--- src/rtl/sel_mem_pkg.sv ---
// Shared constants and scan FSM encoding for the selectable memory array.
package sel_mem_pkg;

    localparam int SEL_MEM_WIDTH  = 4;
    localparam int SEL_MEM_NUM_CH = 4;

    typedef enum logic [1:0] {
        ST_IDLE = 2'd0,
        ST_SCAN = 2'd1,
        ST_DONE = 2'd2
    } scan_state_e;

endpackage

--- src/rtl/sel_mem_scan.sv ---
// Scan FSM: streams every channel out over a valid/ready handshake.
// The top supplies the (write-forwarded) data of the channel named on fetch_ch.
module sel_mem_scan
    import sel_mem_pkg::*;
#(
    parameter int WIDTH  = SEL_MEM_WIDTH,
    parameter int NUM_CH = SEL_MEM_NUM_CH,
    localparam int CH_W  = (NUM_CH > 1) ? $clog2(NUM_CH) : 1
) (
    input  logic             clk,
    input  logic             rst_n,
    input  logic             clr,
    input  logic             scan_start,
    input  logic             out_ready,
    input  logic [WIDTH-1:0] fetch_data,
    output logic [CH_W-1:0]  fetch_ch,
    output logic             scan_busy,
    output logic             out_valid,
    output logic [WIDTH-1:0] out_data,
    output logic [CH_W-1:0]  out_ch,
    output logic             scan_done
);

    localparam logic [CH_W-1:0] LAST_CH = CH_W'(NUM_CH - 1);

    scan_state_e      state_r, state_n;
    logic             out_valid_r, out_valid_n;
    logic [WIDTH-1:0] out_data_r, out_data_n;
    logic [CH_W-1:0]  out_ch_r, out_ch_n;
    logic             scan_done_r, scan_done_n;
    logic             scan_busy_r, scan_busy_n;
    logic             hs_s;
    logic [CH_W-1:0]  fetch_ch_s;

    assign hs_s = out_valid_r & out_ready;

    // Channel to pre-fetch: channel 0 when starting, otherwise the next one.
    always_comb begin
        fetch_ch_s = {CH_W{1'b0}};
        if (state_r == ST_IDLE) begin
            fetch_ch_s = {CH_W{1'b0}};
        end else begin
            fetch_ch_s = out_ch_r + CH_W'(1);
        end
    end

    // Next-state and next-output decode; clr aborts any scan without a done pulse.
    always_comb begin
        state_n     = state_r;
        out_valid_n = out_valid_r;
        out_data_n  = out_data_r;
        out_ch_n    = out_ch_r;
        scan_done_n = 1'b0;
        scan_busy_n = scan_busy_r;
        case (state_r)
            ST_IDLE: begin
                if (clr) begin
                    state_n = ST_IDLE;
                end else if (scan_start) begin
                    state_n     = ST_SCAN;
                    out_valid_n = 1'b1;
                    out_ch_n    = {CH_W{1'b0}};
                    out_data_n  = fetch_data;
                    scan_busy_n = 1'b1;
                end else begin
                    state_n = ST_IDLE;
                end
            end
            ST_SCAN: begin
                if (clr) begin
                    state_n     = ST_IDLE;
                    out_valid_n = 1'b0;
                    out_data_n  = {WIDTH{1'b0}};
                    out_ch_n    = {CH_W{1'b0}};
                    scan_busy_n = 1'b0;
                end else if (hs_s) begin
                    if (out_ch_r == LAST_CH) begin
                        state_n     = ST_DONE;
                        out_valid_n = 1'b0;
                        scan_done_n = 1'b1;
                    end else begin
                        out_ch_n   = out_ch_r + CH_W'(1);
                        out_data_n = fetch_data;
                    end
                end else begin
                    state_n = ST_SCAN;
                end
            end
            ST_DONE: begin
                if (clr) begin
                    out_data_n = {WIDTH{1'b0}};
                    out_ch_n   = {CH_W{1'b0}};
                end else begin
                    out_data_n = out_data_r;
                end
                state_n     = ST_IDLE;
                out_valid_n = 1'b0;
                scan_busy_n = 1'b0;
            end
            default: begin
                state_n     = ST_IDLE;
                out_valid_n = 1'b0;
                scan_busy_n = 1'b0;
            end
        endcase
    end

    // State and handshake output registers.
    always_ff @(posedge clk or negedge rst_n) begin
        if (!rst_n) begin
            state_r     <= ST_IDLE;
            out_valid_r <= 1'b0;
            out_data_r  <= {WIDTH{1'b0}};
            out_ch_r    <= {CH_W{1'b0}};
            scan_done_r <= 1'b0;
            scan_busy_r <= 1'b0;
        end else begin
            state_r     <= state_n;
            out_valid_r <= out_valid_n;
            out_data_r  <= out_data_n;
            out_ch_r    <= out_ch_n;
            scan_done_r <= scan_done_n;
            scan_busy_r <= scan_busy_n;
        end
    end

    assign fetch_ch  = fetch_ch_s;
    assign out_valid = out_valid_r;
    assign out_data  = out_data_r;
    assign out_ch    = out_ch_r;
    assign scan_done = scan_done_r;
    assign scan_busy = scan_busy_r;

endmodule

--- src/rtl/sel_mem_array.sv ---
// Multi-channel register array with a registered read port and a scan streamer.
// Same-edge writes are forwarded to both the read port and the scan fetch.
module sel_mem_array
    import sel_mem_pkg::*;
#(
    parameter int WIDTH  = SEL_MEM_WIDTH,
    parameter int NUM_CH = SEL_MEM_NUM_CH,
    localparam int CH_W  = (NUM_CH > 1) ? $clog2(NUM_CH) : 1
) (
    input  logic              clk,
    input  logic              rst_n,
    input  logic              clr,
    input  logic              wr_en,
    input  logic [CH_W-1:0]   wr_sel,
    input  logic [WIDTH-1:0]  data_in,
    input  logic [CH_W-1:0]   rd_sel,
    output logic [WIDTH-1:0]  data_out,
    output logic [NUM_CH-1:0] ch_valid,
    input  logic              scan_start,
    output logic              scan_busy,
    output logic              out_valid,
    input  logic              out_ready,
    output logic [WIDTH-1:0]  out_data,
    output logic [CH_W-1:0]   out_ch,
    output logic              scan_done
);

    localparam logic [CH_W:0] NUM_CH_C = (CH_W + 1)'(NUM_CH);

    logic [WIDTH-1:0]  mem_r [NUM_CH];
    logic [NUM_CH-1:0] ch_valid_r;
    logic [WIDTH-1:0]  data_out_r;
    logic              wr_hit_s;
    logic [WIDTH-1:0]  rd_data_s;
    logic [WIDTH-1:0]  fetch_data_s;
    logic [CH_W-1:0]   fetch_ch_s;

    // A write takes effect only when not clearing and the channel exists.
    always_comb begin
        wr_hit_s = 1'b0;
        if (wr_en && !clr && ({1'b0, wr_sel} < NUM_CH_C)) begin
            wr_hit_s = 1'b1;
        end else begin
            wr_hit_s = 1'b0;
        end
    end

    // Read-port mux with write-through; out-of-range selects read as zero.
    always_comb begin
        rd_data_s = {WIDTH{1'b0}};
        for (int i = 0; i < NUM_CH; i++) begin
            if (rd_sel == CH_W'(i)) begin
                if (wr_hit_s && (wr_sel == rd_sel)) begin
                    rd_data_s = data_in;
                end else begin
                    rd_data_s = mem_r[i];
                end
            end else begin
                rd_data_s = rd_data_s;
            end
        end
    end

    // Scan fetch mux, forwarded the same way as the read port.
    always_comb begin
        fetch_data_s = {WIDTH{1'b0}};
        for (int i = 0; i < NUM_CH; i++) begin
            if (fetch_ch_s == CH_W'(i)) begin
                if (wr_hit_s && (wr_sel == fetch_ch_s)) begin
                    fetch_data_s = data_in;
                end else begin
                    fetch_data_s = mem_r[i];
                end
            end else begin
                fetch_data_s = fetch_data_s;
            end
        end
    end

    // Channel storage and written flags; clr wipes everything at the edge.
    always_ff @(posedge clk or negedge rst_n) begin
        if (!rst_n) begin
            for (int i = 0; i < NUM_CH; i++) begin
                mem_r[i] <= {WIDTH{1'b0}};
            end
            ch_valid_r <= {NUM_CH{1'b0}};
        end else if (clr) begin
            for (int i = 0; i < NUM_CH; i++) begin
                mem_r[i] <= {WIDTH{1'b0}};
            end
            ch_valid_r <= {NUM_CH{1'b0}};
        end else begin
            for (int i = 0; i < NUM_CH; i++) begin
                if (wr_hit_s && (wr_sel == CH_W'(i))) begin
                    mem_r[i]      <= data_in;
                    ch_valid_r[i] <= 1'b1;
                end
            end
        end
    end

    // Registered read data, zeroed together with the channels on clr.
    always_ff @(posedge clk or negedge rst_n) begin
        if (!rst_n) begin
            data_out_r <= {WIDTH{1'b0}};
        end else if (clr) begin
            data_out_r <= {WIDTH{1'b0}};
        end else begin
            data_out_r <= rd_data_s;
        end
    end

    sel_mem_scan #(
        .WIDTH  (WIDTH),
        .NUM_CH (NUM_CH)
    ) u_scan (
        .clk        (clk),
        .rst_n      (rst_n),
        .clr        (clr),
        .scan_start (scan_start),
        .out_ready  (out_ready),
        .fetch_data (fetch_data_s),
        .fetch_ch   (fetch_ch_s),
        .scan_busy  (scan_busy),
        .out_valid  (out_valid),
        .out_data   (out_data),
        .out_ch     (out_ch),
        .scan_done  (scan_done)
    );

    assign data_out = data_out_r;
    assign ch_valid = ch_valid_r;

endmodule
--- config.mk ---
export PLATFORM = asap7
export DESIGN_NAME = sel_mem_array
export DESIGN_NICKNAME = d
export VERILOG_FILES = /design/src/rtl/sel_mem_pkg.sv /design/src/rtl/sel_mem_scan.sv /design/src/rtl/sel_mem_array.sv
export SDC_FILE = /design/constraint.sdc
export NUM_CORES = 1
export LEC_CHECK = 0
export ABC_AREA = 1
export BUFFER_PORTS_ARGS = -buffer_cell BUFx2_ASAP7_75t_R
export CAP_MARGIN = 0
export CORE_AREA = 1.2 1.2 11.4 11.6
export CORNER = BC
export DETAILED_ROUTE_END_ITERATION = 10
export DIE_AREA = 0 0 12.6 12.8
export PLACE_DENSITY = 0.56
export SLEW_MARGIN = 20
export SYNTH_ARGS = -nofsm -noshare
export SYNTH_HDL_FRONTEND = slang
export SYNTH_HIERARCHICAL = 1
export SYNTH_MINIMUM_KEEP_SIZE = 0
export SYNTH_SLANG_ARGS = --single-unit
--- constraint.sdc ---
# times in ps, capacitances in fF
create_clock -name clk -period 340 [get_ports clk]
set_input_delay 34 -clock clk [delete_from_list [all_inputs] [get_ports clk]]
set_output_delay 34 -clock clk [all_outputs]
set_load 0.5 [all_outputs]
# --- Word level (Yosys, flattened, before mapping) ---
# Cells that the tools add are included.
classes:
  n_addsub: 1
  n_eq_ne: 22
  muxes: 61
  bitwise: 1
  reduce_logical: 20
op_table:
  columns: ["op", "n"]
  rows:
  - ["two-way mux 4 bit", 28]
  - ["two-way mux 2 bit", 11]
  - ["equality test 2 bit (second input constant)", 8]
  - ["two-way mux 1 bit", 16]
  - ["two-way mux 16 bit", 1]
  - ["case mux 4 bit (3 select lines)", 1]
  - ["equality test 2 x 1 -> 1 bit (second input constant)", 4]
  - ["zero test 2 bit", 4]
  - ["!= test 2 bit (second input constant)", 4]
  - ["nonzero test 2 bit", 4]
  - ["logical AND 1 bit", 7]
  - ["!= test 3 x 2 -> 1 bit (second input constant)", 2]
  - ["case mux 2 bit (3 select lines)", 1]
  - ["AND reduction 6 bit", 1]
  - ["equality test 2 bit", 2]
  - ["!= test 4 bit (second input constant)", 1]
  - ["case mux 1 bit (2 select lines)", 2]
  - ["case mux 2 bit (2 select lines)", 1]
  - ["AND reduction 4 bit", 1]
  - ["!= test 3 bit (second input constant)", 1]
  - ["AND reduction 3 bit", 1]
  - ["nonzero test 3 bit", 1]
  - ["adder 2 x 1 -> 2 bit (second input constant)", 1]
  - ["bitwise AND 1 bit", 1]
  - ["zero test 1 bit", 1]
totals:
  regBits: 35
  in_bits: 14
  output_inout_bits: 17
  elab_cells: 120

# --- Longest topological paths before layout ---
# Gate-level depths: netlist (run 1).
logic_depth:
  depth_word: 13
  mapped_depth: 14
  depth_no_buf: 13

# --- Hierarchy ---
# The synthesis (run 1) kept the hierarchy.
modules_own_cells:
  columns: ["mod", "n_inst", "cells_each", "area_per_inst_um2", "seq_area_each_um2"]
  rows:
  - ["sel_mem_array", 1, 194, 24.801, 9.098]
  - ["sel_mem_scan", 1, 82, 10.877, 4.170]

# --- Worst setup path after synthesis (run 1) ---
# No wires, ideal clock.
synth_path:
  path_kind: "register -> register"
  from: "register u_scan.state_r[0]"
  to: "register u_scan.out_data_r[1] (netlist: u_scan/out_data[1])"
  setup_ps: 15.0
  t_arrival_ps: 236.8
  required_ps: 325.0
  path_slack_ps: 88.2
  path_stages_with_launch: 15
  path_buffers: 1
  synth_period_minus_slack_ps: 251.8
  path_cell_list: "DFFASRHQNx1 BUFx6f AND2x4 NOR2x1 XNOR2x1 NAND2x2 NOR2x2 NAND2x2 AOI21x1 NOR2x1 NAND2x2 INVx1 AOI21x1 NAND3x1 NAND2x1"
synth_via:
  elab_chain_cells: 13
  word_cells_on_any_way: 31
  classes_between: "11 x eq/ne; 15 x mux; 5 x reduce/logical"
synth_rtl:
  columns: ["item", "line", "source"]
  rows:
  - ["start, declared", "sel_mem_scan.sv:26", "scan_state_e state_r, state_n;"]
  - ["start signal, assigned", "sel_mem_scan.sv:118", "state_r <= state_n;"]
  - ["zero test 2 bit (*)", "sel_mem_scan.sv:40", "if (state_r == ST_IDLE) begin"]
  - ["two-way mux 2 bit (*)", "sel_mem_scan.sv:40", null]
  - ["net fetch_ch_s[0]", "sel_mem_array.sv:36", "logic [CH_W-1:0] fetch_ch_s;"]
  - ["equality test 2 bit", "sel_mem_array.sv:69", "if (wr_hit_s && (wr_sel == fetch_ch_s)) begin"]
  - ["logical AND 1 bit", "sel_mem_array.sv:69", null]
  - ["two-way mux 4 bit", "sel_mem_array.sv:69", null]
  - ["two-way mux 4 bit (3 in a row)", "sel_mem_array.sv:68", "if (fetch_ch_s == CH_W'(i)) begin"]
  - ["two-way mux 4 bit (*)", "sel_mem_array.sv:68", null]
  - ["net fetch_data_s[1]", "sel_mem_array.sv:35", "logic [WIDTH-1:0] fetch_data_s;"]
  - ["two-way mux 4 bit", "sel_mem_scan.sv:77", "if (out_ch_r == LAST_CH) begin"]
  - ["two-way mux 4 bit", "sel_mem_scan.sv:76", "end else if (hs_s) begin"]
  - ["two-way mux 4 bit", "sel_mem_scan.sv:70", "if (clr) begin"]
  - ["case mux 4 bit (3 select lines) (*)", "sel_mem_scan.sv:55", "case (state_r)"]
  - ["end signal, assigned", "sel_mem_scan.sv:113", "out_data_r <= {WIDTH{1'b0}};"]
  - ["end signal, assigned", "sel_mem_scan.sv:120", "out_data_r <= out_data_n;"]
  - ["end, declared", "sel_mem_scan.sv:28", "logic [WIDTH-1:0] out_data_r, out_data_n;"]
# Mark *: on every way through the listed nets, which the timed path passes. The rest lies on a longest branch. The select of a mux whose other input is x is not followed.
# A chain may end at the register's enable or synchronous reset.

# --- Final worst setup path (run 1) ---
# Ends and elaborated chain as after synthesis.

==> out/qor.yml, run 1 <==
p_per_area_mw_per_mm2: 8285
cts_buffer_depth: 2
p_leak_nw: 19.60
drc: 0
r2r_cells: 13
cp_data_arrival_time_ps: 306
syn_area_per_cell_um2: 0.1293
rrSetupSlack_ps: 60
track_usage_pct: 5.390
core_area_um2: 101.4
port_buffers: 30
worst_skew_pair.late_latency_ps: 41
die_h_um: 12.80
routed_via_density: 5.802
gp_congestion: 0.5713
worstPathRequired_ps: 366
syn_inst: 276
max_cap_violations: 0
htree_levels: 2
switching_share_pct: 45.24
reg2reg_to: "u_scan/out_data[1]"
wl_m4_um: 33
vias: 2402
p_int_mw: 0.1871
grt_pass1_wl_mm: 1.131
hold_path.class: "input pin to flip-flop"
layout_common_cells: "INVx1 (60), DFFASRHQNx1 (35), TIEHIx1 (35), BUFx2 (35), NAND2x1 (24)"
max_freq_mhz: 3574
ctsHoldBuffers: 0
cts_sinks: 35
synth-seq-cells: 35
die_w_um: 12.60
fin_crit_sh_pct: 82.29
wl_per_cell_um: 1.645
final_nets: 353
synth_top_cell_area_share_pct: 37.19
criticalPathCategory: "flip-flop to flip-flop"
cp-start-kind: "flip-flop"
path_clk_slew_ps: 30
crit_path_end_kind: "flip-flop"
finish.utilization_pct: 40.67
root_buffer: "BUFx2"
switching_power_mw: 0.1546
setup_violations: 0
irDropWorstVdd_mv: 2.340
ys_top_cells_by_area: "DFFASRHQNx1 (37%), INVx1 (7.4%), AOI21x1 (6.9%)"
drt_iter0_markers: 44
grt_use_m3_pct: 10.70
finClkSkew_ps: 5.009
final_common_cell: "INVx1"
syn_area_um2: 35.68
grt_setup_unrepaired: "false"
tritoncts: "built"
grt_max_degree: 36
pwr-share-clk_pct: 25.5
dp_hpwl_um: 549.5
max_slew_margin_pct: 62.34
wl_m2_um: 281
overflow: 0
path_max_fanout: 9
grt_use_m2_pct: 12.23
syn2layout_area_growth_pct: 15.61
cts.repair.resized: 0
seq_power_share_pct: 35.6
period_minus_slack_ps: 279.8
die_area_um2: 161.3
postCtsSetupBuffers: 0
cts_made_buffers: 5
ys_seq_area_share_pct: 37.19
drive_gt1_share_pct: 21.18
finalSetupTns_ps: 0
ys_warn_count: 33
yosysTopAreaCell: "DFFASRHQNx1"
crit_path_start: "u_scan/state_r[0]"
ioPinCount: 31
diodes: 0
grt_pass1_vias: 2315
use_m4_pct: 1.258
wl_m3_um: 336
synth.distinct_cells: 32
ys.flop_type: "DFFASRHQNx1"
hold_viol_final: 0
endpoint: "u_scan/out_data[1]"
row_count: 37
busiest_layer: "M2"
pwr-share-comb_pct: 38.8
worst_pin_slew_ps: 120.5
r2r_start: "u_scan/state_r[0]"
ant_nets: 0
status: "finished clean"
synthArstFlopShare_pct: 100.0
drt_wl_total_um: 681
final_max_slew_viol_count: 0
first_pass_iters: 3
initial_core_util_pct: 35.18
## logic make-up after synthesis
group,Yosys count,share of synthesized area [%]
DFF,35,37.19
xor gates and xnor gates,6,2.738
AOI/OAI and AO/OA,84,26.44
buffers and inverters,71,10.50
other,2,0.2452
and+or+nand+nor,78,22.89
## registers in the layout, summed over array words and instances, names as in the netlist
signal,cells
mem_r,16
u_scan/state_r,2
u_scan/out_ch,2
ch_valid,4
u_scan/scan_done,1
data_out,4
u_scan/scan_busy,1
u_scan/out_valid,1
u_scan/out_data,4
## layer usage
metal  vias to the layer above  share of wire [%]
M1                         965                  -
M2                        1314                 41
M3                          93                 49
M4                          30                4.8
M5                           0                4.3
M6                           0                  0
M7                           -                  0
## synth_stat cells, types with 2 or more instances
cell / instances
DFFASRHQNx1: 35
AND2x2: 3
OAI21x1: 19
BUFx6f: 4
NAND3x1: 6
OAI22x1: 4
NOR2x2: 6
NAND2x2: 7
INVx1: 60
AO21x1: 20
AOI22x1: 2
OA21x2: 6
AO22x1: 9
XNOR2x2: 2
TIEHIx1: 2
XOR2x2: 3
OA211x2: 2
NOR2x1: 19
NAND2x1: 24
AND3x1: 9
INVx2: 3
AOI21x1: 21
## per-stage QoR
stage	area [µm²]	hold WS (ps)	setup slack (ps)	total power, mW	instances
floorplan	37.12	17.10	88.21	0.2335	309
global placement	40.61	38.01	70.66	0.2587	406
CTS	41.25	5.454	59.86	0.3458	414
global route	41.25	3.685	50.38	0.3570	414
finish	41.25	6.940	60.21	0.3417	414
detailed placement	40.61	37.77	66.63	0.2590	406
## final cells by class
type / count / area (µm²)
clock buffer: 5 / 0.3645
clock inverter: 3 / 0.2770
fill: 526 / 60.17
inverter: 64 / 2.887
multi-input combinational: 168 / 18.57
sequential: 35 / 13.27
tap: 74 / 2.158
tie: 35 / 1.531
timing repair buffer: 30 / 2.187
## power groups by stage
| stage | Clock [mW] | Combinational, mW | Sequential [mW] |
|---|---|---|---|
| after floorplan | 0 | 0.110 | 0.123 |
| after global placement | 0 | 0.134 | 0.125 |
| after detailed placement | 0 | 0.134 | 0.125 |
| after CTS | 0.0898 | 0.134 | 0.122 |
| after global routing | 0.0940 | 0.141 | 0.122 |
| final | 0.0873 | 0.133 | 0.122 |
## worst max-delay path, stage by stage (launching register included)
cell         delay, ps
DFFASRHQNx1         64
AND2x4              28
NOR2x1              21
XNOR2x1             22
NAND2x2             21
NOR2x2              21
NAND2x2             14
AOI21x1             12
NOR2x1              14
NAND2x2             10
INVx1                8
AOI21x1             11
NAND3x1             10
NAND2x1              9
## how the worst min path moves through the flow
stage                     startpoint                to  slack [ps]  cells past startpoint
finish                    data_in[3]          mem_r[3]           7                      2
global route              data_in[3]          mem_r[3]           4                      2
CTS                       data_in[3]          mem_r[3]           5                      2
detailed placement  u_scan/scan_busy  u_scan/scan_busy          38                      1
global placement    u_scan/scan_busy  u_scan/scan_busy          38                      1
floorplan                      rst_n       ch_valid[0]          17                      0
Power figures use the tool's default switching activity.
==> run 2: changes to the inputs <==
Settings changed: PLACE_DENSITY 0.56 to 0.58.
Clock period 340 ps to 250 ps, I/O delays scaled along.
==> run 2 against run 1 <==
Flip-flop and latch count did not move; non-clock buffer count rose by 8; final area rose by 2.1%; count of clock-buffer cells in the layout rose by 2; total power rose by 46%; critical path type unchanged; critical endpoint is now u_scan/out_data[2]; largest power group unchanged.
==> out/qor.yml, run 2 (synthesized netlist as in run 1, its figures left out) <==
status: "finished clean"  # unchanged
pwr-share-clk_pct: 27.4  # was 25.5%
tritoncts: "built"  # unchanged
worstPathRequired_ps: 278  # was 366 ps
power_mw: 0.4977  # was 0.3417 mW
r2r_start: "u_scan/out_ch[0]"  # was u_scan/state_r[0]
die_area_um2: 161.3  # unchanged
switching_power_mw: 0.2086  # was 0.1546 mW
criticalPathCategory: "flip-flop to flip-flop"  # unchanged
crit_path_end_kind: "flip-flop"  # unchanged
r2r_cells: 12  # was 13
wl_per_cell_um: 1.652  # was 1.645 µm
finClkSkew_ps: 3.523  # was 5.009 ps
max_slew_margin_pct: 63.56  # was 62.34%
finalSetupTns_ps: 0  # unchanged
cts_made_buffers: 5  # unchanged
path_clk_slew_ps: 24  # was 30 ps
reg2reg_to: "u_scan/out_data[2]"  # was u_scan/out_data[1]
grt_max_degree: 36  # unchanged
grt_pass1_wl_mm: 1.143  # was 1.131 mm
path_max_fanout: 8  # was 9
slowest_delay_ps: 53  # was 64 ps
max_freq_mhz: 4189  # was 3574 MHz
drc: 0  # unchanged
worst_pin_slew_ps: 116.6  # was 120.5 ps
die_h_um: 12.80  # unchanged
crit_buf_inv: 2  # was 1
p_int_mw: 0.2892  # was 0.1871 mW
grt_setup_unrepaired: "false"  # unchanged
track_usage_pct: 5.510  # was 5.390%
setup_violations: 0  # unchanged
final_common_cell: "INVx1"  # unchanged
cp_top_family: "XOR/XNOR gates"  # was simple AND/OR/NAND/NOR gates
p_per_area_mw_per_mm2: 11820  # was 8285 mW/mm²
drt_iter0_markers: 46  # was 44
cts_sinks: 35  # unchanged
p_leak_nw: 20.52  # was 19.60 nW
ioPinCount: 31  # unchanged
largest_reg_flops: 16  # unchanged
port_buffers: 30  # unchanged
period_minus_slack_ps: 238.7  # was 279.8 ps
dp_slack_ps: 11.30  # was 66.63 ps
root_buffer: "BUFx2"  # unchanged
fin_crit_sh_pct: 95.48  # was 82.29%
layout_common_cells: "INVx1 (59), BUFx2 (37), DFFASRHQNx1 (35), TIEHIx1 (35), NAND2x1 (24)"  # was INVx1 (60), DFFASRHQNx1 (35), TIEHIx1 (35), BUFx2 (35), NAND2x1 (24)
core_area_um2: 101.4  # unchanged
critPathSlowestCell: "DFFASRHQNx1"  # unchanged
overflow: 0  # unchanged
routed_via_density: 5.763  # was 5.802
row_count: 37  # unchanged
hold_path.class: "input pin to asynchronous set/reset pin"  # was input pin to flip-flop
grt_pass1_vias: 2350  # was 2,315
hold_viol_final: 0  # unchanged
rrSetupSlack_ps: 11  # was 60 ps
max_cap_violations: 0  # unchanged
worst_skew_pair.late_latency_ps: 40  # was 41 ps
irDropWorstVdd_mv: 2.685  # was 2.340 mV
gp_congestion: 0.5619  # was 0.5713
drt_wl_total_um: 697  # was 681 µm
pwr-share-comb_pct: 39.7  # was 38.8%
dp_hpwl_um: 564.2  # was 549.5 µm
syn2layout_area_growth_pct: 18.06  # was 15.61%
final_nets: 361  # was 353
cp_data_arrival_time_ps: 267  # was 306 ps
htree_levels: 2  # unchanged
vias: 2432  # was 2,402
final_max_slew_viol_count: 0  # unchanged
postCtsSetupBuffers: 0  # unchanged
switching_share_pct: 41.90  # was 45.24%
cp-start-kind: "flip-flop"  # unchanged
diodes: 0  # unchanged
drive_gt1_share_pct: 23.56  # was 21.18%
first_pass_iters: 3  # unchanged
seq_power_share_pct: 32.9  # was 35.6%
initial_core_util_pct: 35.18  # unchanged
die_w_um: 12.60  # unchanged
largest_register: "mem_r"  # unchanged
fin_ws_ps: 11.29  # was 60.21 ps
cts_buffer_depth: 2  # unchanged
ant_nets: 0  # unchanged
crit_chain: "XNOR2x2 -> NOR2x1 -> XOR2x2 -> BUFx3 -> OAI21x1 -> AOI21x1 -> NOR2x1 -> NAND2x2 -> INVx1 -> AOI21x1 -> NAND3x1 -> NAND2x1"  # was AND2x4 -> NOR2x1 -> XNOR2x1 -> NAND2x2 -> NOR2x2 -> NAND2x2 -> AOI21x1 -> NOR2x1 -> NAND2x2 -> INVx1 -> AOI21x1 -> NAND3x1 -> NAND2x1
-- run 2: cell count changes in the layout (fill, tap and decap cells not counted), sizes merged --
cell / previous run / this run
BUF: 35 / 45
INV: 67 / 65
-- run 2: power groups by stage --
stage                     Clock (mW)  Combinational (mW)  Sequential, mW
final                          0.137               0.198           0.164
after global routing           0.146               0.208           0.165
after CTS                      0.140               0.199           0.163
after detailed placement           0               0.198           0.168
after global placement             0               0.196           0.167
after floorplan                    0               0.152           0.168
-- run 2: worst max path at each step --
stage | start | to | slack, ps | cells after the start
finish | u_scan/out_ch[0] | u_scan/out_data[2] | 11 | 12
global route | u_scan/out_ch[1] | u_scan/out_data[2] | 3 | 12
CTS | u_scan/out_ch[0] | u_scan/out_data[2] | 9 | 13
detailed placement | u_scan/out_ch[0] | u_scan/out_data[2] | 11 | 13
global placement | u_scan/out_ch[1] | u_scan/out_data[2] | 15 | 12
floorplan | u_scan/out_ch[0] | u_scan/out_data[1] | 0.2 | 12
-- run 2: layout make-up --
class,instances,area [µm²]
multi-input cells,168,18.63
clock inverters,1,0.08748
tie cells,35,1.531
clock buffers,7,0.6707
fillers,545,59.30
inverters,64,2.901
repair buffers,38,2.872
flip-flops and latches,35,13.27
well taps,74,2.158
-- run 2: metrics by stage --
stage                     cell area (µm²)  instances  hold slack (ps)  utilization [%]
after floorplan                     37.18        309            8.097                -
after global placement              41.28        413            38.57            40.70
after detailed placement            41.28        413            39.58            40.70
after CTS                           42.11        422            2.665            41.52
after global routing                42.12        422            1.609            41.53
final                               42.12        422            3.164            41.53
-- run 2: timing repair --
action | CTS | global route
hold endpoints to repair | 2 | 0
hold buffers | 1 | 0
gates resized for setup | 0 | 1
endpoints found under the setup margin | 0 | 1
-- run 2: layer usage --
| layer | vias to the layer above | part of all wire [%] | wire [µm] | GRT usage, % |
|---|---|---|---|---|
| M5 | 0 | 4.3 | 30 | 2.074 |
| M1 | 982 | - | - | - |
| M2 | 1323 | 38 | 262 | 12.02 |
| M6 | 0 | 0 | 0 | 0 |
| M4 | 30 | 6.3 | 44 | 1.209 |
| M3 | 97 | 52 | 360 | 11.45 |
| M7 | - | 0 | 0 | 0 |
==> run 3: changes to the inputs <==
--- a/config.mk
+++ b/config.mk
@@ -10,7 +10,7 @@
 export CAP_MARGIN = 0
-export CORE_AREA = 1.2 1.2 11.4 11.6
+export CORE_AREA = 1.2 1.2 9.9 13.5
 export CORNER = BC
 export DETAILED_ROUTE_END_ITERATION = 10
-export DIE_AREA = 0 0 12.6 12.8
-export PLACE_DENSITY = 0.58
+export DIE_AREA = 0 0 11.1 14.7
+export PLACE_DENSITY = 0.57
 export SLEW_MARGIN = 20
==> constraint.sdc (replaced) <==
# times in ps, capacitances in fF
create_clock -name clk -period 250 [get_ports clk]
set_input_delay 75 -clock clk [delete_from_list [all_inputs] [get_ports clk]]
set_output_delay 75 -clock clk [all_outputs]
set_load 0.5 [all_outputs]
==> run 3 against run 2 <==
Register-to-register slack got worse by 6 ps; cell count increased by 4.5%; maximum frequency decreased by 2.6%; clock skew decreased by 1.3 ps; global-route usage increased by 0.20 points; largest power group unchanged.
==> out/qor.yml, run 3 (synthesized netlist as in run 1, its figures left out) <==
worst_skew_pair.late_latency_ps: 42  # was 40 ps
tritoncts: "built"  # unchanged
cts_buffer_depth: 2  # unchanged
worstPathRequired_ps: 278  # about the same
syn2layout_area_growth_pct: 20.72  # was 18.06%
reg2reg_to: "u_scan/out_data[1]"  # was u_scan/out_data[2]
cp_top_family: "XOR/XNOR gates"  # unchanged
p_leak_nw: 21.05  # was 20.52 nW
max_slew_margin_pct: 62.29  # was 63.56%
first_pass_iters: 2  # was 3
die_w_um: 11.10  # was 12.60 µm
r2r_cells: 13  # was 12
grt_pass1_wl_mm: 1.170  # was 1.143 mm
track_usage_pct: 5.714  # was 5.510%
max_freq_mhz: 4082  # was 4189 MHz
root_buffer: "BUFx4"  # was BUFx2
critPathSlowestCell: "DFFASRHQNx1"  # unchanged
setup_violations: 0  # unchanged
overflow: 0  # unchanged
holdWs_ps: 38.19  # was 3.164 ps
ant_nets: 0  # unchanged
status: "finished clean"  # unchanged
gp_congestion: 0.5376  # was 0.5619
htree_levels: 2  # unchanged
ioPinCount: 31  # unchanged
layout_common_cells: "INVx1 (59), DFFASRHQNx1 (35), TIEHIx1 (35)"  # was INVx1 (59), BUFx2 (37), DFFASRHQNx1 (35), TIEHIx1 (35), NAND2x1 (24)
drt_iter0_markers: 41  # was 46
crit_path_end_kind: "flip-flop"  # unchanged
cts_made_buffers: 5  # unchanged
n_fill_cell: 559  # was 545
path_max_fanout: 8  # unchanged
min_path_cells: 1
hold_viol_final: 0  # unchanged
cp_common_cell: "AOI21x1"
vias: 2464  # was 2,432
criticalPathCategory: "flip-flop to flip-flop"  # unchanged
cp-start-kind: "flip-flop"  # unchanged
finalSetupTns_ps: 0  # unchanged
port_buffers: 30  # unchanged
power_mw: 0.5259  # was 0.4977 mW
fin_crit_sh_pct: 98.00  # was 95.48%
max_cap_violations: 0  # unchanged
crit_buf_inv: 3  # was 2
cts_sinks: 35  # unchanged
grt_pass1_vias: 2324  # was 2,350
largest_reg_flops: 16  # unchanged
die_h_um: 14.70  # was 12.80 µm
largest_register: "mem_r"  # unchanged
irDropWorstVdd_mv: 2.834  # was 2.685 mV
path_clk_slew_ps: 17  # was 24 ps
diodes: 0  # unchanged
die_area_um2: 163.2  # was 161.3 µm²
drt_wl_total_um: 713  # was 697 µm
p_per_area_mw_per_mm2: 12210  # was 11,820 mW/mm²
wl_per_cell_um: 1.617  # was 1.652 µm
drc: 0  # unchanged
crit_chain: "BUFx3 -> XNOR2x2 -> NOR2x1 -> XOR2x2 -> BUFx6f -> OAI21x1 -> AOI21x1 -> NOR2x2 -> NAND2x2 -> INVx2 -> AOI21x1 -> NAND3x1 -> NAND2x1"  # was XNOR2x2 -> NOR2x1 -> XOR2x2 -> BUFx3 -> OAI21x1 -> AOI21x1 -> NOR2x1 -> NAND2x2 -> INVx1 -> AOI21x1 -> NAND3x1 -> NAND2x1
routed_via_density: 5.587  # was 5.763
dp_slack_ps: 5.069  # was 11.30 ps
hold_start: "u_scan/scan_busy"
final_nets: 364  # was 361
period_minus_slack_ps: 245.0  # was 238.7 ps
fin_ws_ps: 5.005  # was 11.29 ps
r2r_start: "u_scan/out_ch[0]"  # unchanged
drive_gt1_share_pct: 24.22  # was 23.56%
finClkSkew_ps: 2.267  # was 3.523 ps
dp_hpwl_um: 579.4  # was 564.2 µm
worst_pin_slew_ps: 120.7  # was 116.6 ps
cp_data_arrival_time_ps: 273  # was 267 ps
finish.utilization_pct: 41.03  # was 41.53%
final_common_cell: "INVx1"  # unchanged
holdPathEnd: "u_scan/scan_busy"
ctsHoldBuffers: 0  # was 1
final_max_slew_viol_count: 0  # unchanged
rrSetupSlack_ps: 5  # was 11 ps
hold_path.class: "flip-flop to flip-flop"  # was input pin to asynchronous set/reset pin
row_count: 45  # was 37
grt_max_degree: 36  # unchanged
slowest_delay_ps: 48  # was 53 ps
grt_setup_unrepaired: "true"  # was false
initial_core_util_pct: 33.99  # was 35.18%
core_area_um2: 105.0  # was 101.4 µm²
==> run 3: worst max path at each step <==
stage                startpoint                  to  slack, ps  cells past startpoint
3_5_place_dp   u_scan/out_ch[0]  u_scan/out_data[1]          5                     13
5_1_grt        u_scan/out_ch[0]  u_scan/out_data[1]         -5                     13
4_1_cts        u_scan/out_ch[0]  u_scan/out_data[2]          1                     13
2_1_floorplan  u_scan/out_ch[0]  u_scan/out_data[1]        0.2                     12
6_report       u_scan/out_ch[0]  u_scan/out_data[1]          5                     13
3_3_place_gp   u_scan/out_ch[0]  u_scan/out_data[1]          9                     13
==> run 3: worst reg2reg max path: stages, from the launching register on <==
cell,delay [ps]
DFFASRHQNx1,48
BUFx3,18
XNOR2x2,27
NOR2x1,11
XOR2x2,30
BUFx6f,18
OAI21x1,9
AOI21x1,13
NOR2x2,12
NAND2x2,10
INVx2,6
AOI21x1,10
NAND3x1,9
NAND2x1,11
==> run 3: final cells by class <==
| cell class | instances | area (µm²) | share of cell area (%) |
|---|---|---|---|
| multi-input combinational | 168 | 18.63 | 43.26 |
| sequential | 35 | 13.27 | 30.81 |
| timing repair buffer | 41 | 3.208 | 7.448 |
| inverter | 64 | 2.901 | 6.737 |
| tap | 90 | 2.624 | 6.093 |
| tie | 35 | 1.531 | 3.555 |
| clock buffer | 7 | 0.8165 | 1.896 |
| clock inverter | 1 | 0.08748 | 0.2031 |
==> run 3: what timing repair did <==
item / CTS / global route
endpoints found under the setup margin: 0 / 2
gates resized for setup: 0 / 1
setup buffers: 0 / 3
==> run 3: power breakdown <==
group | internal, mW | leakage (nW) | switching, mW
clock | 0.0823 | 0.718 | 0.0751
sequential | 0.154 | 3.63 | 0.00984
combinational | 0.0803 | 16.7 | 0.125
total | 0.316 | 21.0 | 0.210
==> run 3: through the flow <==
stage / cell area [µm²] / instances
floorplan: 37.18 / 309
global placement: 41.89 / 430
detailed placement: 41.89 / 430
CTS: 42.79 / 438
global route: 43.07 / 441
finish: 43.07 / 441
==> run 3: layer usage <==
metal | vias to the layer above | wire, µm | GRT usage, %
M6 | 0 | 0 | 0
M1 | 988 | - | -
M3 | 97 | 373 | 12.08
M5 | 0 | 14 | 1.552
M4 | 14 | 45 | 1.555
M2 | 1365 | 280 | 12.40
M7 | - | 0 | 0
